File: src/rtl/uart_json_pkg.sv
// Shared constants for the motor-command JSON receiver: parser states,
// ASCII tokens, fixed literal fragments and move_cmd encodings.
package uart_json_pkg;

  typedef logic [3:0] state_t;

  localparam state_t S_IDLE   = 4'd0;
  localparam state_t S_HDR    = 4'd1;
  localparam state_t S_L_SIGN = 4'd2;
  localparam state_t S_L_INT  = 4'd3;
  localparam state_t S_L_DOT  = 4'd4;
  localparam state_t S_L_DIG  = 4'd5;
  localparam state_t S_MID    = 4'd6;
  localparam state_t S_R_SIGN = 4'd7;
  localparam state_t S_R_INT  = 4'd8;
  localparam state_t S_R_DOT  = 4'd9;
  localparam state_t S_R_DIG  = 4'd10;
  localparam state_t S_CLOSE  = 4'd11;
  localparam state_t S_EOL    = 4'd12;

  localparam logic [7:0] CH_LBRACE = 8'h7B;
  localparam logic [7:0] CH_RBRACE = 8'h7D;
  localparam logic [7:0] CH_MINUS  = 8'h2D;
  localparam logic [7:0] CH_DOT    = 8'h2E;
  localparam logic [7:0] CH_ZERO   = 8'h30;
  localparam logic [7:0] CH_NINE   = 8'h39;
  localparam logic [7:0] CH_LF     = 8'h0A;

  // Element [N-1] is the first byte on the wire.
  localparam logic [9:0][7:0] HDR = "\"T\":1,\"L\":";
  localparam logic [4:0][7:0] MID = ",\"R\":";

  localparam logic [3:0] MV_FWD       = 4'h0;
  localparam logic [3:0] MV_TURN_L    = 4'h1;
  localparam logic [3:0] MV_TURN_R    = 4'h2;
  localparam logic [3:0] MV_REV       = 4'h3;
  localparam logic [3:0] MV_SPIN_L    = 4'h4;
  localparam logic [3:0] MV_SPIN_R    = 4'h5;
  localparam logic [3:0] MV_REV_L     = 4'h6;
  localparam logic [3:0] MV_REV_R     = 4'h7;
  localparam logic [3:0] MV_UNMAPPED  = 4'hE;
  localparam logic [3:0] MV_STOP      = 4'hF;

  // Signs must already be normalised so that a zero digit is never negative.
  function automatic logic [7:0] decode_motion(input logic ln, input logic [3:0] ld,
                                               input logic rn, input logic [3:0] rd);
    logic [3:0] mv;
    logic [3:0] sp;
    mv = MV_UNMAPPED;
    sp = 4'd0;
    if (ld == 4'd0 && rd == 4'd0) begin
      mv = MV_STOP;
    end else if (ld == 4'd0) begin
      mv = rn ? MV_REV_L : MV_TURN_L;
      sp = rd;
    end else if (rd == 4'd0) begin
      mv = ln ? MV_REV_R : MV_TURN_R;
      sp = ld;
    end else if (ld == rd) begin
      sp = ld;
      case ({ln, rn})
        2'b00:   mv = MV_FWD;
        2'b11:   mv = MV_REV;
        2'b10:   mv = MV_SPIN_L;
        default: mv = MV_SPIN_R;
      endcase
    end
    return {mv, sp};
  endfunction

endpackage

File: src/rtl/uart_rx.sv
// 8N1 UART byte receiver: 2-flop synchroniser, mid-bit sampling, LSB first.
// Bad stop bit pulses frame_err instead of rx_valid.
module uart_rx #(
  parameter int CLKS_PER_BIT = 434
) (
  input  logic       clk,
  input  logic       rst,
  input  logic       uart_in,
  output logic [7:0] rx_byte,
  output logic       rx_valid,
  output logic       frame_err
);

  localparam int CW = $clog2(CLKS_PER_BIT + 1);
  localparam logic [CW-1:0] HALF_M1 = CW'(CLKS_PER_BIT / 2 - 1);
  localparam logic [CW-1:0] FULL_M1 = CW'(CLKS_PER_BIT - 1);

  localparam logic [1:0] RX_IDLE  = 2'd0;
  localparam logic [1:0] RX_START = 2'd1;
  localparam logic [1:0] RX_DATA  = 2'd2;
  localparam logic [1:0] RX_STOP  = 2'd3;

  logic          sync1, sync2, line_q;
  logic [1:0]    state;
  logic [CW-1:0] cnt;
  logic [2:0]    bit_idx;

  always_ff @(posedge clk) begin
    if (!rst) begin
      sync1     <= 1'b1;
      sync2     <= 1'b1;
      line_q    <= 1'b1;
      state     <= RX_IDLE;
      cnt       <= '0;
      bit_idx   <= 3'd0;
      rx_byte   <= 8'd0;
      rx_valid  <= 1'b0;
      frame_err <= 1'b0;
    end else begin
      sync1     <= uart_in;
      sync2     <= sync1;
      line_q    <= sync2;
      rx_valid  <= 1'b0;
      frame_err <= 1'b0;
      case (state)
        RX_IDLE: begin
          cnt <= '0;
          // Edge, not level: a line stuck low after a framing error must not re-trigger.
          if (line_q && !sync2) state <= RX_START;
        end
        RX_START: begin
          if (cnt == HALF_M1) begin
            cnt     <= '0;
            bit_idx <= 3'd0;
            state   <= sync2 ? RX_IDLE : RX_DATA;
          end else begin
            cnt <= cnt + 1'b1;
          end
        end
        RX_DATA: begin
          if (cnt == FULL_M1) begin
            cnt     <= '0;
            rx_byte <= {sync2, rx_byte[7:1]};
            bit_idx <= bit_idx + 3'd1;
            if (bit_idx == 3'd7) state <= RX_STOP;
          end else begin
            cnt <= cnt + 1'b1;
          end
        end
        default: begin
          if (cnt == FULL_M1) begin
            cnt       <= '0;
            rx_valid  <= sync2;
            frame_err <= !sync2;
            state     <= RX_IDLE;
          end else begin
            cnt <= cnt + 1'b1;
          end
        end
      endcase
    end
  end

endmodule

File: src/rtl/uart_json_rx.sv
// Parses {"T":1,"L":<v>,"R":<v>}\n from a UART link and publishes the wheel
// values plus the equivalent move_cmd/speed_level; outputs change only on commit.
module uart_json_rx
  import uart_json_pkg::*;
#(
  parameter int CLKS_PER_BIT = 50_000_000 / 115_200,
  parameter int GAP_BITS     = 20
) (
  input  logic       clk,
  input  logic       rst,
  input  logic       uart_in,
  output logic       l_neg,
  output logic [3:0] l_digit,
  output logic       r_neg,
  output logic [3:0] r_digit,
  output logic [3:0] move_cmd,
  output logic [3:0] speed_level,
  output logic       valid,
  output logic       frame_err,
  output logic       parse_err
);

  localparam int GAP_LIMIT = GAP_BITS * CLKS_PER_BIT;
  localparam int GW        = $clog2(GAP_LIMIT + 1);
  localparam logic [GW-1:0] GAP_M1 = GW'(GAP_LIMIT - 1);

  logic [7:0]    rx_byte;
  logic          rx_valid, rx_ferr;
  state_t        state, acc_state;
  logic [3:0]    idx;
  logic          byte_ok, is_digit;
  logic          l_neg_s, r_neg_s;
  logic [3:0]    l_dig_s, r_dig_s;
  logic [GW-1:0] gap_cnt;
  logic          ln_c, rn_c;
  logic [7:0]    motion;

  uart_rx #(.CLKS_PER_BIT(CLKS_PER_BIT)) u_rx (
    .clk       (clk),
    .rst       (rst),
    .uart_in   (uart_in),
    .rx_byte   (rx_byte),
    .rx_valid  (rx_valid),
    .frame_err (rx_ferr)
  );

  assign is_digit = (rx_byte >= CH_ZERO) && (rx_byte <= CH_NINE);
  // "-0.0" is published as positive zero.
  assign ln_c   = l_neg_s && (l_dig_s != 4'd0);
  assign rn_c   = r_neg_s && (r_dig_s != 4'd0);
  assign motion = decode_motion(ln_c, l_dig_s, rn_c, r_dig_s);

  always_comb begin
    byte_ok   = 1'b0;
    acc_state = state;
    case (state)
      S_IDLE: begin
        byte_ok   = 1'b1;
        acc_state = (rx_byte == CH_LBRACE) ? S_HDR : S_IDLE;
      end
      S_HDR: begin
        byte_ok   = (rx_byte == HDR[4'd9 - idx]);
        acc_state = (idx == 4'd9) ? S_L_SIGN : S_HDR;
      end
      S_L_SIGN: begin
        byte_ok   = (rx_byte == CH_MINUS) || (rx_byte == CH_ZERO);
        acc_state = (rx_byte == CH_MINUS) ? S_L_INT : S_L_DOT;
      end
      S_L_INT: begin byte_ok = (rx_byte == CH_ZERO); acc_state = S_L_DOT; end
      S_L_DOT: begin byte_ok = (rx_byte == CH_DOT);  acc_state = S_L_DIG; end
      S_L_DIG: begin byte_ok = is_digit;             acc_state = S_MID;   end
      S_MID: begin
        byte_ok   = (rx_byte == MID[3'd4 - idx[2:0]]);
        acc_state = (idx == 4'd4) ? S_R_SIGN : S_MID;
      end
      S_R_SIGN: begin
        byte_ok   = (rx_byte == CH_MINUS) || (rx_byte == CH_ZERO);
        acc_state = (rx_byte == CH_MINUS) ? S_R_INT : S_R_DOT;
      end
      S_R_INT: begin byte_ok = (rx_byte == CH_ZERO);   acc_state = S_R_DOT; end
      S_R_DOT: begin byte_ok = (rx_byte == CH_DOT);    acc_state = S_R_DIG; end
      S_R_DIG: begin byte_ok = is_digit;               acc_state = S_CLOSE; end
      S_CLOSE: begin byte_ok = (rx_byte == CH_RBRACE); acc_state = S_EOL;   end
      S_EOL:   begin byte_ok = (rx_byte == CH_LF);     acc_state = S_IDLE;  end
      default: begin byte_ok = 1'b0;                   acc_state = S_IDLE;  end
    endcase
  end

  always_ff @(posedge clk) begin
    if (!rst) begin
      state       <= S_IDLE;
      idx         <= 4'd0;
      gap_cnt     <= '0;
      l_neg_s     <= 1'b0;
      r_neg_s     <= 1'b0;
      l_dig_s     <= 4'd0;
      r_dig_s     <= 4'd0;
      l_neg       <= 1'b0;
      l_digit     <= 4'd0;
      r_neg       <= 1'b0;
      r_digit     <= 4'd0;
      move_cmd    <= MV_STOP;
      speed_level <= 4'd0;
      valid       <= 1'b0;
      frame_err   <= 1'b0;
      parse_err   <= 1'b0;
    end else begin
      valid     <= 1'b0;
      parse_err <= 1'b0;
      frame_err <= rx_ferr;
      if (rx_ferr) begin
        state   <= S_IDLE;
        idx     <= 4'd0;
        gap_cnt <= '0;
      end else if (rx_valid) begin
        gap_cnt <= '0;
        if (byte_ok) begin
          state <= acc_state;
          idx   <= ((state == S_HDR || state == S_MID) && acc_state == state) ? idx + 4'd1 : 4'd0;
          case (state)
            S_L_SIGN: l_neg_s <= (rx_byte == CH_MINUS);
            S_L_DIG:  l_dig_s <= rx_byte[3:0];
            S_R_SIGN: r_neg_s <= (rx_byte == CH_MINUS);
            S_R_DIG:  r_dig_s <= rx_byte[3:0];
            S_EOL: begin
              l_neg       <= ln_c;
              l_digit     <= l_dig_s;
              r_neg       <= rn_c;
              r_digit     <= r_dig_s;
              move_cmd    <= motion[7:4];
              speed_level <= motion[3:0];
              valid       <= 1'b1;
            end
            default: ;
          endcase
        end else begin
          // A stray '{' is taken as the start of a fresh message.
          parse_err <= 1'b1;
          state     <= (rx_byte == CH_LBRACE) ? S_HDR : S_IDLE;
          idx       <= 4'd0;
        end
      end else if (state != S_IDLE) begin
        if (gap_cnt == GAP_M1) begin
          parse_err <= 1'b1;
          state     <= S_IDLE;
          idx       <= 4'd0;
          gap_cnt   <= '0;
        end else begin
          gap_cnt <= gap_cnt + 1'b1;
        end
      end
    end
  end

endmodule
File: config.mk
export PLATFORM = ihp-sg13g2
export DESIGN_NAME = uart_json_rx
export DESIGN_NICKNAME = d
export VERILOG_FILES = /design/src/rtl/uart_json_pkg.sv /design/src/rtl/uart_rx.sv /design/src/rtl/uart_json_rx.sv
export SDC_FILE = /design/constraint.sdc
export NUM_CORES = 1
export LEC_CHECK = 0
export BUFFER_PORTS_ARGS = -buffer_cell sg13g2_buf_2
export CAP_MARGIN = 0
export CORE_MARGIN = 35
export CORE_UTILIZATION = 55
export CTS_CLUSTER_SIZE = 8
export DETAILED_ROUTE_END_ITERATION = 16
export PLACE_DENSITY = 0.89
export SLEW_MARGIN = 20
export SYNTH_ARGS = -nofsm -noshare
export SYNTH_HDL_FRONTEND = slang
export SYNTH_SLANG_ARGS = --single-unit
File: constraint.sdc
create_clock -name clk -period 1.85 [get_ports clk]
set_input_delay 0.185 -clock clk [delete_from_list [all_inputs] [get_ports clk]]
set_output_delay 0.185 -clock clk [all_outputs]
set_load 0.02 [all_outputs]
File: ihp-sg13g2_excerpts/config.mk
# Excerpt of ihp-sg13g2/config.mk
# The design's config.mk overrides what is set with ?=.
export DONT_USE_CELLS += \
sg13g2_lgcp_1 \
sg13g2_sighold \
sg13g2_slgcp_1 \
sg13g2_dfrbp_2
export IO_PLACER_V ?= Metal2
export IO_PLACER_H ?= Metal3
export CORE_MARGIN ?= 17.5
export PLACE_DENSITY ?= 0.65
export MIN_ROUTING_LAYER    ?= Metal2
export MAX_ROUTING_LAYER    ?= Metal5
File: ihp-sg13g2_excerpts/tech.lef
# Excerpt of ihp-sg13g2/lef/sg13g2_tech.lef
LAYER Metal1
  TYPE ROUTING ;
  DIRECTION HORIZONTAL ;
  PITCH 0.42 ;
  WIDTH 0.16 ;
END Metal1
LAYER Metal2
  TYPE ROUTING ;
  DIRECTION VERTICAL ;
  PITCH 0.48 ;
  WIDTH 0.20 ;
END Metal2
LAYER Metal3
  TYPE ROUTING ;
  DIRECTION HORIZONTAL ;
  PITCH 0.42 ;
  WIDTH 0.20 ;
END Metal3
LAYER Metal4
  TYPE ROUTING ;
  DIRECTION VERTICAL ;
  PITCH 0.48 ;
  WIDTH 0.20 ;
END Metal4
LAYER Metal5
  TYPE ROUTING ;
  DIRECTION HORIZONTAL ;
  PITCH 0.42 ;
  WIDTH 0.20 ;
END Metal5
# Excerpt of ihp-sg13g2/lef/sg13g2_stdcell.lef
SITE CoreSite
  CLASS CORE ;
  SIZE 0.48 BY 3.78 ;
END CoreSite
File: ihp-sg13g2_excerpts/setRC.tcl
# Excerpt of ihp-sg13g2/setRC.tcl
# kohm/um and pF/um, for estimates until the routed wires are extracted.
set_layer_rc -layer Metal2 -resistance 2.53519E-03 -capacitance 1.69121E-04
set_layer_rc -layer Metal3 -resistance 1.54329E-03 -capacitance 1.82832E-04
set_layer_rc -layer Metal4 -resistance 6.31424E-04 -capacitance 1.66454E-04
set_layer_rc -layer Metal5 -resistance 6.84051E-04 -capacitance 8.57431E-05
set_wire_rc -signal -resistance 2.07259E-03 -capacitance 1.73072E-04
set_wire_rc -clock -resistance 2.48603E-03 -capacitance 1.44812E-04
File: ihp-sg13g2_excerpts/cells.lib
/* Parts of the Liberty data used for synthesis and timing (excerpt, values as in the source). It
   holds, for a selection of cell families, the type with the most instances after synthesis (run
   1). Some cells of the worst setup path after layout (run 1) are included. Delay tables are given
   for some arcs of that path, cut to the rows and columns near its slews and loads. Of an arc's
   conditions, only those that set its delay on the path are kept. The other tables are samples, cut
   to their first index points. Other cells, attributes and tables are omitted. */
/* ihp-sg13g2/lib/sg13g2_stdcell_typ_1p20V_25C.lib */
library (sg13g2_stdcell_typ_1p20V_25C) {
  delay_model : table_lookup;
  capacitive_load_unit (1,pf);
  leakage_power_unit : "1pW";
  time_unit : "1ns";
  voltage_unit : "1V";
  input_threshold_pct_fall : 50;
  input_threshold_pct_rise : 50;
  nom_temperature : 25;
  nom_voltage : 1.2;
  output_threshold_pct_fall : 50;
  output_threshold_pct_rise : 50;
  slew_lower_threshold_pct_fall : 20;
  slew_lower_threshold_pct_rise : 20;
  slew_upper_threshold_pct_fall : 80;
  slew_upper_threshold_pct_rise : 80;
  operating_conditions (sg13g2_stdcell_typ_1p20V_25C) {
    process : 1;
    temperature : 25;
    voltage : 1.2;
  }
  power_lut_template (POWER_7x7ds1) {
    variable_1 : input_transition_time;
    variable_2 : total_output_net_capacitance;
  }
  lu_table_template (TIMING_DELAY_7x7ds1) {
    variable_1 : input_net_transition;
    variable_2 : total_output_net_capacitance;
  }
  power_lut_template (passive_POWER_7x1ds1) {
    variable_1 : input_transition_time;
  }
  cell (sg13g2_a221oi_1) {
    area : 14.5152;
    pin (Y) {
      direction : "output";
      function : "!((A1*A2)+(B1*B2)+C1)";
      timing () {
        related_pin : "B2";
        timing_sense : negative_unate;
        timing_type : combinational;
        when : "(A1 * !A2 * B1 * !C1)";
        cell_fall (TIMING_DELAY_7x7ds1) {
          index_1 ("0.0186, 0.0966, 0.174");
          index_2 ("0.001, 0.0234");
          values ( \
            "0.0498867, 0.144557", \
            "0.0800068, 0.18212", \
            "0.100425, 0.214726" \
          );
        }
      }
    }
    pin (A1) {
      direction : "input";
      capacitance : 0.00296655;
    }
    pin (A2) {
      direction : "input";
      capacitance : 0.00300247;
    }
    pin (B1) {
      direction : "input";
      capacitance : 0.00292453;
    }
    pin (B2) {
      direction : "input";
      capacitance : 0.00302059;
    }
    pin (C1) {
      direction : "input";
      capacitance : 0.0028559;
    }
  }
  cell (sg13g2_and2_1) {
    area : 9.072;
    cell_leakage_power : 137.61;
    pin (X) {
      direction : "output";
      function : "(A*B)";
      internal_power () {
        related_pin : "B";
        rise_power (POWER_7x7ds1) {
          index_1 ("0.0186, 0.0966");
          index_2 ("0.001, 0.0234");
          values ( \
            "0.00794628, 0.00835555", \
            "0.00769558, 0.00806195" \
          );
        }
      }
    }
    pin (A) {
      direction : "input";
      capacitance : 0.00254256;
    }
    pin (B) {
      direction : "input";
      capacitance : 0.00253612;
    }
  }
  cell (sg13g2_dfrbpq_1) {
    area : 48.9888;
    cell_leakage_power : 510.516;
    pin (Q) {
      direction : "output";
      function : "IQ";
    }
    pin (CLK) {
      direction : "input";
      capacitance : 0.00276968;
      internal_power () {
        rise_power (passive_POWER_7x1ds1) {
          index_1 ("0.0186, 0.0966");
          values ( \
            "0.0110468, 0.0106605" \
          );
        }
      }
    }
    pin (D) {
      direction : "input";
      capacitance : 0.00141962;
    }
    pin (RESET_B) {
      direction : "input";
      capacitance : 0.00508666;
    }
    ff (IQ,IQN) {
      clear : "RESET_B'";
      clocked_on : "CLK";
      next_state : "D";
    }
  }
  cell (sg13g2_dfrbpq_2) {
    area : 50.8032;
    pin (Q) {
      direction : "output";
      function : "IQ";
      timing () {
        related_pin : "CLK";
        timing_sense : non_unate;
        timing_type : rising_edge;
        cell_fall (TIMING_DELAY_7x7ds1) {
          index_1 ("0.0186, 0.0966");
          index_2 ("0.001, 0.0468");
          values ( \
            "0.166796, 0.229169", \
            "0.204373, 0.266674" \
          );
        }
      }
    }
    pin (CLK) {
      direction : "input";
      capacitance : 0.00277906;
    }
    pin (D) {
      direction : "input";
      capacitance : 0.00142328;
    }
    pin (RESET_B) {
      direction : "input";
      capacitance : 0.00513072;
    }
    ff (IQ,IQN) {
      clear : "RESET_B'";
      clocked_on : "CLK";
      next_state : "D";
    }
  }
  cell (sg13g2_mux2_1) {
    area : 18.144;
    pin (X) {
      direction : "output";
      function : "(!S*A0)+(S*A1)";
      timing () {
        related_pin : "S";
        timing_sense : negative_unate;
        timing_type : combinational;
        when : "(A0 * !A1)";
        cell_fall (TIMING_DELAY_7x7ds1) {
          index_1 ("0.0186, 0.0966");
          index_2 ("0.001, 0.0234");
          values ( \
            "0.138607, 0.204684", \
            "0.171992, 0.237997" \
          );
        }
      }
    }
    pin (A0) {
      direction : "input";
      capacitance : 0.00278055;
    }
    pin (A1) {
      direction : "input";
      capacitance : 0.00288461;
    }
    pin (S) {
      direction : "input";
      capacitance : 0.00505031;
    }
  }
  cell (sg13g2_nand2_1) {
    area : 7.2576;
    cell_leakage_power : 81.2456;
    pin (Y) {
      direction : "output";
      function : "!(A*B)";
    }
    pin (A) {
      direction : "input";
      capacitance : 0.00288593;
    }
    pin (B) {
      direction : "input";
      capacitance : 0.00297812;
    }
  }
  cell (sg13g2_nor2_1) {
    area : 7.2576;
    cell_leakage_power : 82.9235;
    pin (Y) {
      direction : "output";
      function : "!(A+B)";
    }
    pin (A) {
      direction : "input";
      capacitance : 0.00304068;
    }
    pin (B) {
      direction : "input";
      capacitance : 0.00291906;
    }
  }
  cell (sg13g2_o21ai_1) {
    area : 9.072;
    cell_leakage_power : 126.64;
    pin (Y) {
      direction : "output";
      function : "!((A1+A2)*B1)";
    }
    pin (A1) {
      direction : "input";
      capacitance : 0.00337155;
    }
    pin (A2) {
      direction : "input";
      capacitance : 0.0033406;
    }
    pin (B1) {
      direction : "input";
      capacitance : 0.00320963;
    }
  }
  cell (sg13g2_or2_1) {
    area : 9.072;
    pin (X) {
      direction : "output";
      function : "(A+B)";
      timing () {
        related_pin : "A";
        timing_sense : positive_unate;
        timing_type : combinational;
        cell_fall (TIMING_DELAY_7x7ds1) {
          index_1 ("0.0186, 0.0966");
          index_2 ("0.0234, 0.039, 0.0648");
          values ( \
            "0.157376, 0.193404, 0.251186", \
            "0.187558, 0.223618, 0.281505" \
          );
        }
      }
    }
    pin (A) {
      direction : "input";
      capacitance : 0.00246875;
    }
    pin (B) {
      direction : "input";
      capacitance : 0.00229712;
    }
  }
}
### Word-level counts from Yosys, hierarchy flattened

Memories as Yosys holds them, arrays and structs flattened.
Cells that the tools add are included.

* bitwise operators: 5
* $lt $le $gt $ge: 4
* muxes and demuxes: 46
* reductions and logical operators: 38
* equality and inequality tests: 36
* add/sub/neg operators: 6

Operator list (number)
* $mux W4: 15
* $pmux W4 S12: 1
* $eq A4 B4 Y1 const B: 6
* $eq A8 B6 Y1 const B: 3
* $eq A4 B3 Y1 const B: 5
* $reduce_and A4 Y1: 5
* $mux W9: 2
* $pmux W9 S2: 1
* $eq A8 B7 Y1 const B: 2
* $eq A8 B8 Y1: 2
* $mux W8: 2
* $mux W3: 5
* $add A14 B1 Y14 const B: 1
* $eq A14 B14 Y1 const B: 1
* $mux W14: 1
* $mux W2: 7
* $logic_not A4 Y1: 3
* $reduce_bool A4 Y1: 3
* $reduce_or A2 Y1: 5
* $add A9 B1 Y9 const B: 1
* $eq A9 B8 Y1 const B: 1
* $eq A9 B9 Y1 const B: 1
* $pmux W1 S9: 1
* $pmux W3 S3: 1
* 32 further kinds: 60

* bits in read-only memories: 192
* input port bits: 3
* bits in registers: 80
* memories kept: 2
* logic and storage cells: 162

Memories
* (no name shown): depth 16, width 8, rd ports 1, clocked after Yosys merged registers in 0, wr ports 0, line uart_json_rx.sv:62 `byte_ok = (rx_byte == HDR[4'd9 - idx]);`
* (no name shown): depth 8, width 8, rd ports 1, clocked after Yosys merged registers in 0, wr ports 0, line uart_json_rx.sv:73 `byte_ok = (rx_byte == MID[3'd4 - idx[2:0]]);`

### Logic depth before layout (Yosys ltp)

Gate-level depths: netlist (run 1).

* depth in word-level cells: 8
* depth in mapped cells: 13
* depth with buffers taken out: 9

### Modules after synthesis

From an unflattened synthesis (run 1), not the netlist that was laid out.

* cells, all modules: 536
* area total of the unflattened synthesis: 8828.3 µm²

Modules (own cells, without submodules)
* uart_json_rx: cells an instance 409, seq. area each 2596.4 µm², times used 1, area each 6457.0 µm²
* uart_rx: cells an instance 127, seq. area each 1322.7 µm², times used 1, area each 2371.3 µm²

### Least setup slack after synthesis (run 1)

OpenSTA, ideal clock, no wires.

* path kind: register to register
* from: reg state[3]
* to: reg r_dig_s[0]
* stages on the path, launching flop included: 12
* setup slack: 103 ps
* clock period less this slack: 1747 ps
* path buffers: 2
* library setup time: 122 ps
* data arrival time: 1625 ps
* cells stage by stage: dfrbpq_1 -> buf_8 -> or2_1 -> buf_4 -> nor2_2 -> a221oi_1 -> or3_1 -> a221oi_1 -> and4_2 -> a22oi_1 -> nor4_2 -> mux2_1

* word-level cells in the longest chain between the ends: 4
* elaborated cells on any way between the ends: 19
* classes of those cells: eq/ne (12); mux (1); reduce/logical (6)

RTL lines
* start: declaration: line uart_json_rx.sv:29 `state_t state, acc_state;`
* start signal: assignment: line uart_json_rx.sv:118 `state <= acc_state;`
* start signal: assignment: line uart_json_rx.sv:139 `state <= (rx_byte == CH_LBRACE) ? S_HDR : S_IDLE;`
* $eq A4 B3 Y1 (tied with other cells): line uart_json_rx.sv:56 `case (state)`
* $reduce_or A2 Y1 (no line)
* $pmux W1 S9: line uart_json_rx.sv:56
* $reduce_and A4 Y1 (no line) *
* end signal: assignment: line uart_json_rx.sv:124 `S_R_DIG: r_dig_s <= rx_byte[3:0];`
* end: declaration: line uart_json_rx.sv:33 `logic [3:0] l_dig_s, r_dig_s;`

Mark *: on every way between the ends. The rest lies on a longest branch, timed or not.
A chain may end at the register's enable or synchronous reset.

### Worst setup path after layout (run 1)

* from: reg state[2]
* to: reg r_dig_s[2]

Same word-level chain as after synthesis.

### The excerpt's cells in the synthesized netlist (run 1)

Cells by type
* dfrbpq_1: number 80, total area 3919.1 µm²
* nand2_1: number 53, total area 384.7 µm²
* nor2_1: number 52, total area 377.4 µm²
* and2_1: number 44, total area 399.2 µm²
* o21ai_1: number 33, total area 299.4 µm²
* mux2_1: number 25, total area 453.6 µm²
* a221oi_1: number 7, total area 101.6 µm²
* or2_1: number 7, total area 63.5 µm²
* other types (31): number 250, total area 2708.3 µm²
* total: number 551, total area 8706.7 µm²

### Cell delays on the worst setup path of the routed design (run 1)

Loads are pin plus wire capacitance. Wire resistance can move a delay away from a plain table lookup.

* path kind: register to register
* clock arrival at the launching flip-flop: 0.3320 ns

Arcs
* dfrbpq_2: arc CLK->Q, transitions rise->fall, input wire delay 0.0000 ns, slew at the input 0.0344 ns, load capacitance 0.0322 pF, cell delay 0.2167 ns, arrival at the output 0.5487 ns
* or2_1: arc A->X, transitions fall->fall, input wire delay 0.0005 ns, slew at the input 0.0618 ns, load capacitance 0.0255 pF, cell delay 0.1787 ns, arrival at the output 0.7279 ns
* nor2_2: arc A->Y, transitions fall->rise, input wire delay 0.0005 ns, slew at the input 0.0911 ns, load capacitance 0.0161 pF, cell delay 0.1107 ns, arrival at the output 0.8390 ns
* a221oi_1: arc B2->Y, transitions rise->fall, input wire delay 0.0003 ns, slew at the input 0.0884 ns, load capacitance 0.0080 pF, cell delay 0.1085 ns, arrival at the output 0.9478 ns
* or3_1: arc C->X, transitions fall->fall, input wire delay 0.0001 ns, slew at the input 0.1087 ns, load capacitance 0.0042 pF, cell delay 0.1558 ns, arrival at the output 1.1037 ns
* a221oi_1: arc A2->Y, transitions fall->rise, input wire delay 0.0000 ns, slew at the input 0.0379 ns, load capacitance 0.0062 pF, cell delay 0.1723 ns, arrival at the output 1.2760 ns
* and4_2: arc B->X, transitions rise->rise, input wire delay 0.0001 ns, slew at the input 0.1434 ns, load capacitance 0.0158 pF, cell delay 0.2349 ns, arrival at the output 1.5109 ns
* a22oi_1: arc B2->Y, transitions rise->fall, input wire delay 0.0002 ns, slew at the input 0.0665 ns, load capacitance 0.0208 pF, cell delay 0.1422 ns, arrival at the output 1.6533 ns
* nor4_2: arc D->Y, transitions fall->rise, input wire delay 0.0002 ns, slew at the input 0.1694 ns, load capacitance 0.0033 pF, cell delay 0.1178 ns, arrival at the output 1.7714 ns
* buf_2: arc A->X, transitions rise->rise, input wire delay 0.0000 ns, slew at the input 0.1087 ns, load capacitance 0.0258 pF, cell delay 0.1357 ns, arrival at the output 1.9071 ns
* mux2_1: arc S->X, transitions rise->fall, input wire delay 0.0005 ns, slew at the input 0.0640 ns, load capacitance 0.0035 pF, cell delay 0.1654 ns, arrival at the output 2.0730 ns

* data arrival time: 2.0730 ns
* required time: 2.0677 ns
* setup slack: -0.0053 ns

==> reports/results.txt, run 1 <==
The number of antenna diodes in the final layout is 0. The logs give 8707 sq um for the post-synthesis cell area and 7.730% for the global routing usage on Metal3. The normalized max-slew margin is 75.84%. The critical-path maximum fanout is 7.

The logs give 6.229 mm for the routed length on Metal3 and 17 for the total CTS buffers. The proportion of layout cells with a drive suffix above 1 was 12.43%. The pin slew with the least headroom to its limit was 0.6059 ns; the area of the core region was 15210 sq um.

For the number of levels the H-tree was split into, the log shows 4. The checks that failed: max-fanout violations, negative setup slack. Once the floorplan was initialized, standard cells occupied 57.24% of the core.

Synthesis instantiated 39 different standard cells from the library. Count of endpoints failing hold in the final timing report: 0. The first-pass iteration count of the detailed router was 4; the clock sink total was 80. Adding up every negative setup slack in the final design gives -0.008477 ns.

The fraction of the cycle the final worst path needs came out at 100.3%. The layer flagged by global routing as most heavily used is Metal2. In this run the worst hold path is classified as primary input to register. Instance count after placement with tap cells included: 666.

Setup repair after global routing could not meet its margin everywhere. Input and output buffers added on the ports amount to 23. Summed over all nets, the half-perimeter wirelength after detailed placement is 11.71 mm.

Once layout is complete, the utilization of the core stands at 66.36%. Clock latency on the worst-skew pair, taken at its later pin, is 0.34 ns. The worst-case hold slack is 0.09733 ns. Global routing consumed, on the Metal2 layer, 13.46% of the routing resources.

For this run, global-route usage on Metal4 was measured as 0.02234%. For this floorplan the total number of well-tap instances is 0. The number of global-route vias before repair was 3918. Across every metal layer, demand over resource in global routing totals 5.159%. TritonCTS built the clock tree. The final routed DRC violation total is 0. OpenSTA, run right after detailed placement, puts the worst setup slack at -0.04428 ns. Counting flops and latches in the post-synthesis netlist gives 80. Startpoint kind of the worst setup timing path: a register. Entering global routing, the biggest net connects 17 pins. Pin placement for this block handled 24 I/O pins.

The number of warnings printed during yosys synthesis is 1, and the post-layout net count is 705. The logs give 0 for the number of antenna violations at the first check in global routing and 551 for the cell count after synthesis. The count of cells in the finished layout, fillers not included, comes to 700.

STA puts the critical path data arrival time at 2.07 ns. The total grt overflow was 0. Summed over all nets, wire length on Metal4 after detailed routing comes to 1.124 mm. In the final routing, the length of wire on Metal2 measures 8.078 mm.

The cell sitting at the root of the clock tree is a buf_4. The vertical extent of the die is 195.8 microns, and the average detailed-routed wire length per instance is 22.05 microns. The run gives 0 as the max-cap violation count.

The clock-pin slew of the registers on the worst-case setup and hold paths came out at 0.03 ns. The maximum clock frequency was 0.5390 GHz. The average footprint of a synthesized cell is 15.80 sq um. The worst setup path is captured at a register. The leakage component of the power is 381.4 nW. VDD sags by at most 6.237 mV. The first global-routing pass estimated 24.06 mm of wire. The floorplan step defined a die boundary enclosing 38350 sq um.

The congestion estimate from routability-driven global placement came to 0.5198. Routed wire length: 15.43 mm. The flow ran to the end, but the final reports show violations. The tools report the setup skew after layout as 0.006121 ns. The most used flip-flop cell after synthesis is dfrbpq_1.

The initialized floorplan defines 32 standard-cell rows. The power density of the placed cells was 343.5 nW/um^2; the buffer depth of the longest clock path was 2. The worst setup margin was -0.005267 ns; the die width was 195.8 microns. The DRC marker count from the first detailed-route iteration is 255, and the area overhead of the layout relative to synthesis is 15.94%. Once detail routing completed, the nets flagged for antenna violations numbered 0. The number of max-fanout violations in the final report is 1.

The type of the worst setup path was register to register. The number of failing setup endpoints in the final timing report was 3; the required time of the critical path was 2.07 ns. The via count normalized by instance count was 5.989. The number of vias in the routed layout came out at 4192. The final max-slew violation count was 0.

The share of the Yosys chip area taken by registers is 45.01%. For the finished layout, the period the worst path requires is 1.855 ns.
[layout make-up]
cell class / count / area [sq um]
repair buffers: 91 / 774.7
multi-input cells: 413 / 4302
fillers: 699 / 5117
inverters: 19 / 112.5
tie cells: 80 / 580.6
clock buffers: 17 / 391.9
flip-flops and latches: 80 / 3934
[worst paths after layout]
| path | start | to | slack, ns | cells after the start |
|---|---|---|---|---|
| worst max-delay path | state[2] | r_dig_s[2] | -0.005 | 10 |
| worst min-delay path | rst | state[0] | 0.1 | 3 |
| worst max register to register | state[2] | r_dig_s[2] | -0.005 | 10 |
| worst min register to register | u_rx.sync1 | u_rx.sync2 | 0.27 | 1 |
[critical path: stages (launching register included)]
cell,delay [ns]
dfrbpq_2,0.22
or2_1,0.18
nor2_2,0.11
a221oi_1,0.11
or3_1,0.16
a221oi_1,0.17
and4_2,0.23
a22oi_1,0.14
nor4_2,0.12
buf_2,0.14
mux2_1,0.17
[cell usage in the layout (no fill, tap or decap), types with 13 or more instances in the layout]
master | synthesis | final
a21oi_1 | 25 | 24
a22oi_1 | 16 | 16
and2_1 | 44 | 43
buf_1 | 19 | 54
buf_2 | 6 | 32
buf_8 | 4 | 18
dfrbpq_1 | 80 | 72
inv_1 | 17 | 16
mux2_1 | 25 | 25
nand2_1 | 53 | 53
nand2b_1 | 21 | 19
nand3_1 | 15 | 15
nor2_1 | 52 | 51
nor4_1 | 14 | 13
o21ai_1 | 33 | 33
tiehi | 1 | 80
xnor2_1 | 15 | 15
xor2_1 | 23 | 23
[report_power, final]
part	internal [mW]	switching, mW
clock network	0.651	0.435
logic	0.0131	0.0406
registers	2.32	0.00233
[Yosys cell counts, types with 13 or more instances]
cell type  instances  share of area, %
nand2_1           53               4.4
nand3_1           15               1.6
o21ai_1           33               3.4
a21oi_1           25               2.6
a22oi_1           16               2.0
nand2b_1          21               2.2
xnor2_1           15               2.5
xor2_1            23               3.8
nor2_1            52               4.3
mux2_1            25               5.2
and2_1            44               4.6
nor2b_1           13               1.4
inv_1             17               1.1
dfrbpq_1          80                45
nor4_1            14               1.8
buf_1             19               1.6
[registers in the layout, summed over array words and instances, names as in the netlist, 2 cells and up]
register / cells
u_rx.state: 2
u_rx.bit_idx: 3
r_dig_s: 4
idx: 4
u_rx.cnt: 9
state: 4
r_digit: 4
gap_cnt: 14
move_cmd: 4
l_dig_s: 4
l_digit: 4
speed_level: 4
u_rx.rx_byte: 8
[cells by family (layout without fill, tap and decap cells)]
kind of cell              Yosys count  after routing  share of synthesized area, %
and+or+nand+nor                   266            266                         27.63
DFF                                80             80                         45.01
xor gates and xnor gates           38             38                         6.335
buffers and inverters              57            127                         6.064
muxes                              25             25                         5.210
other                               1             80                       0.08336
AOI/OAI and AO/OA                  84             84                         9.662
[per-stage QoR]
step / total power [mW] / area [sq um]
2_1_floorplan: 2.389 / 9281
3_3_place_gp: 2.397 / 9473
3_5_place_dp: 2.399 / 9473
4_1_cts: 3.492 / 9887
5_1_grt: 3.556 / 10100
6_report: 3.467 / 10100
[timing repair]
| item | CTS | global route |
|---|---|---|
| gates resized for setup | 2 | 23 |
| hold buffers | 1 | 0 |
| setup buffers | 0 | 16 |
| hold endpoints to repair | 1 | 0 |
| pin swaps | 1 | 10 |
| setup endpoints to repair | 15 | 36 |
[routing by layer]
metal,up-vias,share of wire [%]
Metal1,2156,-
Metal3,212,40
Metal5,-,0.0065
Metal4,2,7.3
Metal2,1822,52
No activity file was read; power rests on OpenSTA's default activity.
==> run 2, diff against run 1 <==
--- a/config.mk
+++ b/config.mk
@@ -8,10 +8,10 @@
 export BUFFER_PORTS_ARGS = -buffer_cell sg13g2_buf_2
 export CAP_MARGIN = 0
 export CORE_MARGIN = 35
-export CORE_UTILIZATION = 55
+export CORE_UTILIZATION = 61
 export CTS_CLUSTER_SIZE = 8
 export DETAILED_ROUTE_END_ITERATION = 16
-export PLACE_DENSITY = 0.89
+export PLACE_DENSITY = 0.93
 export SLEW_MARGIN = 20
 export SYNTH_ARGS = -nofsm -noshare
 export SYNTH_HDL_FRONTEND = slang
==> constraint.sdc (replaced) <==
create_clock -name clk -period 1.9 [get_ports clk]
set_input_delay 0.19 -clock clk [delete_from_list [all_inputs] [get_ports clk]]
set_output_delay 0.19 -clock clk [all_outputs]
set_load 0.02 [all_outputs]
==> reports/results.txt, run 2 (synthesized netlist as in run 1, its figures left out) <==
Critical path capture point type: a register (unchanged). Maximum clock frequency: 0.5036 GHz (was 0.5390 GHz). The largest vdd supply drop came out at 5.889 mV (was 6.237 mV). The run gives 17 (unchanged) as the pin count of the biggest net entering global routing. Largest registers: gap_cnt: 14 flops, u_rx.cnt: 9 flops, u_rx.rx_byte: 8 flops (unchanged). Leading cell type in the layout, fill and taps excluded: tiehi (unchanged).

The buffer depth of the longest clock path came out at 2 (unchanged). The cell depth of the worst min-delay path was 2 (was 3); the proportion of layout cells with a drive suffix above 1 was 12.16% (was 12.43%). Number of global-route vias before repair: 4068 (was 3918).

Endpoint of the most critical register-to-register path: l_dig_s[1] (was r_dig_s[2]). Count of endpoints failing hold in the final timing report: 0 (unchanged). The power density of the placed cells was 334.6 nW/um^2 (was 343.5 nW/um^2).

The logs give 0 (unchanged) for the max-cap violation count and 0 (unchanged) for the residual antenna-violating net count after detailed routing. Largest register by flop count: gap_cnt (unchanged). Setup repair after global routing could not meet its margin everywhere. The number of failing setup endpoints in the final timing report was 9 (was 3). Number of tap instances: 0 (unchanged). The total grt overflow was 0 (unchanged); the pin slew with the least headroom to its limit was 0.4424 ns (was 0.6059 ns). Setup skew after layout: 0.003707 ns (was 0.006121 ns). The number of hold buffers added after cts is 0 (was 1). The cell depth of the worst flop-to-flop path is 12 (was 10), and the first-pass iteration count of the detailed router is 6 (was 4). The total negative setup slack was -0.5751 ns (was -0.008477 ns). Commonest non-fill, non-tap cells in the layout: 80 x tiehi, 72 x dfrbpq_1, 55 x buf_1 (was 80 x tiehi, 72 x dfrbpq_1, 54 x buf_1).

The leakage component of the power was 279.6 nW (was 381.4 nW); the sum of net half-perimeters after detailed placement was 11.95 mm (was 11.71 mm). The placer's final routability congestion estimate is 0.5176 (was 0.5198). The startpoint of the tightest hold check path is uart_in (was rst). Number of levels the H-tree was split into: 4 (unchanged). The tools report the slack of the worst reg-to-reg path as -0.09 ns (was -0.005 ns). The design area came out at 10090 sq um (was 10100 sq um).

The vertical extent of the die was 189.5 microns (was 195.8 microns); the flip-flop count of the largest register after layout was 14 (unchanged). The DRC marker count from the first detailed-route iteration came out at 365 (was 255). The normalized max-slew margin was 82.36% (was 75.84%). For the final routed DRC violation total, the log shows 0 (unchanged). The clock-pin slew of the registers on the worst-case setup and hold paths is 0.03 ns (about the same). The type of the worst setup path was register to register (unchanged). The number of top-level pins is 24 (unchanged). The number of antenna violations at the first check in global routing is 0 (unchanged), and the die width is 189.5 microns (was 195.8 microns). The final max-slew violation count was 0 (unchanged). The fraction of the cycle the final worst path needs was 104.5% (was 100.3%). The floorplan row count came out at 30 (was 32). The launching point of the worst reg2reg path was state[0] (was state[2]). The logs give 9480 sq um (was 9473 sq um) for the placed standard-cell area and 0 (unchanged) for the number of diodes added for antenna fixing. The required time of the critical path is 2.12 ns (was 2.07 ns).

The clock root buffer master is buf_4 (unchanged). The critical-path maximum fanout is 7 (unchanged). The tools report the clock insertion delay at the later pin of the skew report as 0.33 ns (was 0.34 ns).

The average detailed-routed wire length per instance was 24.05 microns (was 22.05 microns); the total CTS buffers was 17 (unchanged). The count of input and output buffers is 23 (unchanged), and the worst-case hold slack is 0.01546 ns (was 0.09733 ns). The startpoint kind of the worst setup timing path is a register (unchanged).

Violations in the final reports: max-fanout violations, negative setup slack (unchanged). The worst hold-check path type is primary input to register (unchanged). The routed wire length came out at 16.81 mm (was 15.43 mm). The global router's overall resource usage is 5.786% (was 5.159%).

The tools report the capture endpoint of the worst hold path as u_rx.sync1 (was state[0]). The flow ran to the end, but the final reports show violations. The final critical delay including setup and external delays was 1.986 ns (was 1.855 ns). TritonCTS built the clock tree. The logs give -0.08580 ns (was -0.005267 ns) for the worst setup margin and 13500 sq um (was 15210 sq um) for the area of the core region. Clock sink total: 80 (unchanged). The tools report the post-layout net count as 704 (was 705). Wire length of the first global-routing pass: 25.04 mm (was 24.06 mm). The tools report the arrival time at the worst endpoint as 2.20 ns (was 2.07 ns). The tools report the number of vias in the routed layout as 4454 (was 4192).

The run gives 64.50% (was 57.24%) as the starting density of the core. The die footprint came out at 35900 sq um (was 38350 sq um). The area overhead of the layout relative to synthesis is 15.86% (was 15.94%). Via count normalized by instance count: 6.372 (was 5.989). The number of max-fanout violations in the final report was 1 (unchanged).
==> run 2: cell type report <==
class / count / area, sq um
Clock buffer: 17 / 391.9
Fill cell: 550 / 3411
Inverter: 19 / 110.7
Multi-Input combinational cell: 413 / 4311
Sequential cell: 80 / 3934
Tie cell: 80 / 580.6
Timing Repair Buffer: 90 / 760.2
==> run 2: how the worst max path moves through the flow <==
stage,from,slack [ns],end
global placement,idx[3],0.07,r_dig_s[3]
global route,state[0],-0.13,l_dig_s[2]
finish,state[0],-0.09,l_dig_s[1]
detailed placement,idx[2],0.01,r_dig_s[3]
CTS,state[0],0.005,l_dig_s[3]
floorplan,state[3],0.15,r_dig_s[0]
==> run 2: through the flow <==
step	worst slack (ns)	std cells	util [%]	power, mW
2_1_floorplan	0.1530	630	-	2.326
3_3_place_gp	0.06658	668	70.23	2.334
3_5_place_dp	0.01379	668	70.23	2.336
4_1_cts	0.004887	686	73.20	3.393
5_1_grt	-0.1326	699	74.73	3.458
6_report	-0.08580	699	74.73	3.375
==> run 2: report_power, final <==
group          internal [mW]  switching (mW)
sequential              2.26         0.00220
combinational         0.0114          0.0403
clock                  0.634           0.424
==> run 2: routing by layer <==
metal	up-vias	wire [microns]	global-route usage [%]
Metal1	2154	-	-
Metal2	1993	8365	14.79
Metal3	293	6600	8.660
Metal4	14	1770	0.3468
Metal5	-	75	0
==> run 2: what timing repair did <==
action | CTS | global route
resized for setup | 1 | 22
setup buffers | 1 | 13
pin swaps | 0 | 16
endpoints found under the setup margin | 5 | 36
endpoints found under the hold margin | 0 | 0
==> run 2: critical path, stage by stage, from the launching register on <==
cell	delay [ns]
dfrbpq_2	0.21
buf_2	0.12
nand2b_2	0.17
nor4_2	0.19
nor4_1	0.12
o21ai_1	0.13
nand4_1	0.13
o21ai_1	0.12
a22oi_1	0.18
buf_1	0.12
nor3_2	0.12
buf_8	0.11
mux2_1	0.16
==> run 3, diff against run 2 <==
--- a/config.mk
+++ b/config.mk
@@ -8,11 +8,13 @@
 export BUFFER_PORTS_ARGS = -buffer_cell sg13g2_buf_2
 export CAP_MARGIN = 0
 export CORE_MARGIN = 35
-export CORE_UTILIZATION = 61
+export CORE_UTILIZATION = 62
 export CTS_CLUSTER_SIZE = 8
 export DETAILED_ROUTE_END_ITERATION = 16
-export PLACE_DENSITY = 0.93
+export PLACE_DENSITY = 0.94
+export SKIP_LAST_GASP = 1
 export SLEW_MARGIN = 20
 export SYNTH_ARGS = -nofsm -noshare
 export SYNTH_HDL_FRONTEND = slang
+export SYNTH_HIERARCHICAL = 1
 export SYNTH_SLANG_ARGS = --single-unit
==> reports/results.txt, run 3 <==
The logic depth of the worst path, buffers included is 11 (was 12). The type of the worst setup path was register to register (unchanged). The run gives 0.006999 ns (was 0.003707 ns) as the setup skew after layout.

The cell depth of the worst flop-to-flop path is 11 (was 12), and the critical-path maximum fanout is 8 (was 7). The cell count after synthesis was 536 (was 551). The pin slew with the least headroom to its limit came out at 0.5722 ns (was 0.4424 ns).

The cell with the most instances after synthesis was dfrbpq_1 (unchanged). The most common flop cell mapped by yosys is dfrbpq_1 (unchanged). The startpoint kind of the worst setup timing path was a register (unchanged). The area overhead of the layout relative to synthesis was 11.55% (was 15.86%); the number of fill cells was 577 (was 550).

The total negative setup slack was 0 ns (was -0.5751 ns). The clock insertion delay at the later pin of the skew report is 0.34 ns (was 0.33 ns), and the cell depth of the worst min-delay path is 2 (unchanged). The average footprint of a synthesized cell is 16.47 sq um (was 15.80 sq um), and the residual antenna-violating net count after detailed routing is 0 (unchanged). Vertical extent of the die: 189.3 microns (was 189.5 microns). The floorplan row count is 30 (unchanged). The tools report the total grt overflow as 0 (unchanged).

The number of hold buffers added after cts is 0 (unchanged), and the number of antenna violations at the first check in global routing is 0 (unchanged). The area of the core region came out at 13500 sq um (unchanged). The logs give 7.941 mV (was 5.889 mV) for the largest vdd supply drop and 287.7 nW (was 279.6 nW) for the leakage component of the power. The logs give 44.39% (was 45.01%) for the part of the Yosys area used for sequential elements and 642 (was 668) for the instance count after placement with tap cells included. The count of input and output buffers works out to 23 (unchanged). The tools report the number of tap instances as 0 (unchanged). The normalized max-slew margin came out at 77.18% (was 82.36%). The number of top-level pins came out at 24 (unchanged). Number of levels the H-tree was split into: 4 (unchanged).

The critical path capture point type is a register (unchanged). Clock-pin slew of the registers on the worst-case setup and hold paths: 0.03 ns (about the same). Post-synthesis cell area: 8829 sq um (was 8707 sq um).

Clock sink total: 80 (unchanged). The cell family with the largest share of critical-path delay is compound AO/OA/AOI/OAI gates (was simple AND/OR/NAND/NOR gates). For the final max-slew violation count, the log shows 0 (unchanged). Worst-case hold slack: 0.02277 ns (was 0.01546 ns). The largest register by flop count was gap_cnt (unchanged). The number of diodes added for antenna fixing was 0 (unchanged); the power density of the placed cells was 342.3 nW/um^2 (was 334.6 nW/um^2). Pin count of the biggest net entering global routing: 17 (unchanged). The run gives 0 (unchanged) as the max-cap violation count.

Most used standard cells in the synthesized netlist: 80 x dfrbpq_1, 50 x and2_1, 46 x nor2_1, 37 x mux2_1 (was 80 x dfrbpq_1, 53 x nand2_1, 52 x nor2_1, 44 x and2_1, 33 x o21ai_1). The die width is 189.3 microns (was 189.5 microns), and the average detailed-routed wire length per instance is 22.81 microns (was 24.05 microns). The proportion of netlist area held by the largest area contributor was 44.39% (was 45.01%); the fraction of the cycle the final worst path needs was 94.30% (was 104.5%). The number of buffers and inverters on the critical path was 3 (unchanged); the number of warnings printed during yosys synthesis was 4 (was 1). The run gives 0 (was 9) as the number of failing setup endpoints in the final timing report. The flow ran to the end, but the final reports show violations. The die footprint is 35850 sq um (was 35900 sq um). The tools report the clock root buffer master as buf_4 (unchanged). TritonCTS built the clock tree. The DRC marker count from the first detailed-route iteration is 296 (was 365), and the total CTS buffers is 17 (unchanged).

The number of global-route vias before repair came out at 3855 (was 4068). The first-pass iteration count of the detailed router is 5 (was 6). The most common cell type on the critical path was and2_1 (was o21ai_1). The run gives 5.640% (was 5.786%) as the global router's overall resource usage. The synthesis-stage register bit count is 80 (unchanged). Top area cells in the synthesized netlist: dfrbpq_1 44%, mux2_1 7.6%, and2_1 5.1% (was dfrbpq_1 45%, mux2_1 5.2%, and2_1 4.6%). Via count normalized by instance count: 6.091 (was 6.372). The logs give 11.64 mm (was 11.95 mm) for the sum of net half-perimeters after detailed placement and 4032 (was 4454) for the number of vias in the routed layout.

The starting density of the core is 65.40% (was 64.50%), and the proportion of layout cells with a drive suffix above 1 is 10.27% (was 12.16%). Violations in the final reports: max-fanout violations (was max-fanout violations, negative setup slack). The run gives 667 (was 704) as the post-layout net count. Number of different library cells in the post-synthesis netlist: 38 (was 39).

Largest registers: gap_cnt: 14 flops, u_rx/cnt: 9 flops, u_rx/rx_byte: 8 flops (was gap_cnt: 14 flops, u_rx.cnt: 9 flops, u_rx.rx_byte: 8 flops). Final routed DRC violation total: 0 (unchanged). The critical path's largest stage delay was 0.24 ns (was 0.21 ns).

Flip-flop count of the largest register after layout: 14 (unchanged). The tools report the number of max-fanout violations in the final report as 1 (unchanged). Commonest non-fill, non-tap cells in the layout: 80 x tiehi, 76 x dfrbpq_1, 50 x and2_1 (was 80 x tiehi, 72 x dfrbpq_1, 55 x buf_1). Fraction of the core area covered by cells at the end of the flow: 72.96% (was 74.73%). The biggest area consumer among synthesized cells is dfrbpq_1 (unchanged). For the non-filler instance count after layout, the log shows 662 (was 699). The count of endpoints failing hold in the final timing report came out at 0 (unchanged). The leading cell type in the layout, fill and taps excluded was tiehi (unchanged). The placer's final routability congestion estimate is 0.4723 (was 0.5176), and the maximum clock frequency is 0.5581 GHz (was 0.5036 GHz).

The worst hold-check path type is primary input to register (unchanged). The tools report the required time of the critical path as 2.12 ns (about the same). The buffer depth of the longest clock path is 2 (unchanged). Worst path cell trace: buf_1 -> and2_1 -> a22oi_1 -> and2_1 -> a221oi_1 -> a21o_1 -> nor3_2 -> o21ai_1 -> buf_8 -> buf_2 -> mux2_1 (was buf_2 -> nand2b_2 -> nor4_2 -> nor4_1 -> o21ai_1 -> nand4_1 -> o21ai_1 -> a22oi_1 -> buf_1 -> nor3_2 -> buf_8 -> mux2_1).

The wire length of the first global-routing pass is 24.34 mm (was 25.04 mm). The final critical delay including setup and external delays is 1.792 ns (was 1.986 ns). The run gives 15.10 mm (was 16.81 mm) as the routed wire length.

Arrival time at the worst endpoint: 2.01 ns (was 2.20 ns). The slowest cell on the critical path is dfrbpq_1 (was dfrbpq_2).
run 3: final cells by class:
class | count | area, sq um | share of cell area, %
Sequential cell | 80 | 3926 | 39.87
Multi-Input combinational cell | 406 | 4338 | 44.05
Tie cell | 80 | 580.6 | 5.895
Inverter | 18 | 99.79 | 1.013
Clock buffer | 17 | 391.9 | 3.979
Timing Repair Buffer | 61 | 511.7 | 5.195
run 3: worst reg2reg max path: stages (launching register included):
cell and delay (ns):
dfrbpq_1 0.24, buf_1 0.14, and2_1 0.15, a22oi_1 0.10, and2_1 0.11, a221oi_1 0.15
a21o_1 0.13, nor3_2 0.06, o21ai_1 0.14, buf_8 0.12, buf_2 0.14, mux2_1 0.19
run 3: report_power, final:
part           switching, mW  total [mW]  internal [mW]
Combinational         0.0412      0.0515         0.0102
Sequential           0.00279        2.27           2.26
Clock                  0.419        1.05          0.634
Total                  0.463        3.37           2.91
run 3: per-stage QoR:
step	instance area [sq um]	total power, mW	setup slack [ns]
finish	9849	3.371	0.1083
floorplan	9395	2.327	0.3024
detailed placement	9402	2.336	0.06846
CTS	9794	3.379	0.06195
global route	9849	3.448	-0.006621
global placement	9402	2.334	0.1607
run 3: cells by family after synthesis:
family                 synth area share (%)
AO/OA/AOI/OAI                         8.338
buffers and inverters                 6.515
AND/OR/NAND/NOR                       26.68
XOR/XNOR                              6.083
other                                0.1644
multiplexers                          7.830
flip-flops                            44.39
run 3: final timing paths:
path,end,start,slack (ns)
setup / recovery,move_cmd[2],state[3],0.11
hold / removal,u_rx/sync1,uart_in,0.02
setup reg to reg,move_cmd[2],state[3],0.11
hold reg to reg,u_rx/sync2,u_rx/sync1,0.27
run 3: timing repair:
action / 4_1_cts / 5_1_grt
gates resized for setup: 0 / 11
setup endpoints to repair: 0 / 27
setup buffers: 0 / 3
run 3: per-layer routing:
metal,track usage (%),routed length (microns),up-vias
Metal3,8.000,5901,216
Metal4,0.4425,1224,8
Metal1,-,-,2058
Metal2,14.87,7957,1750
Metal5,0,18,-
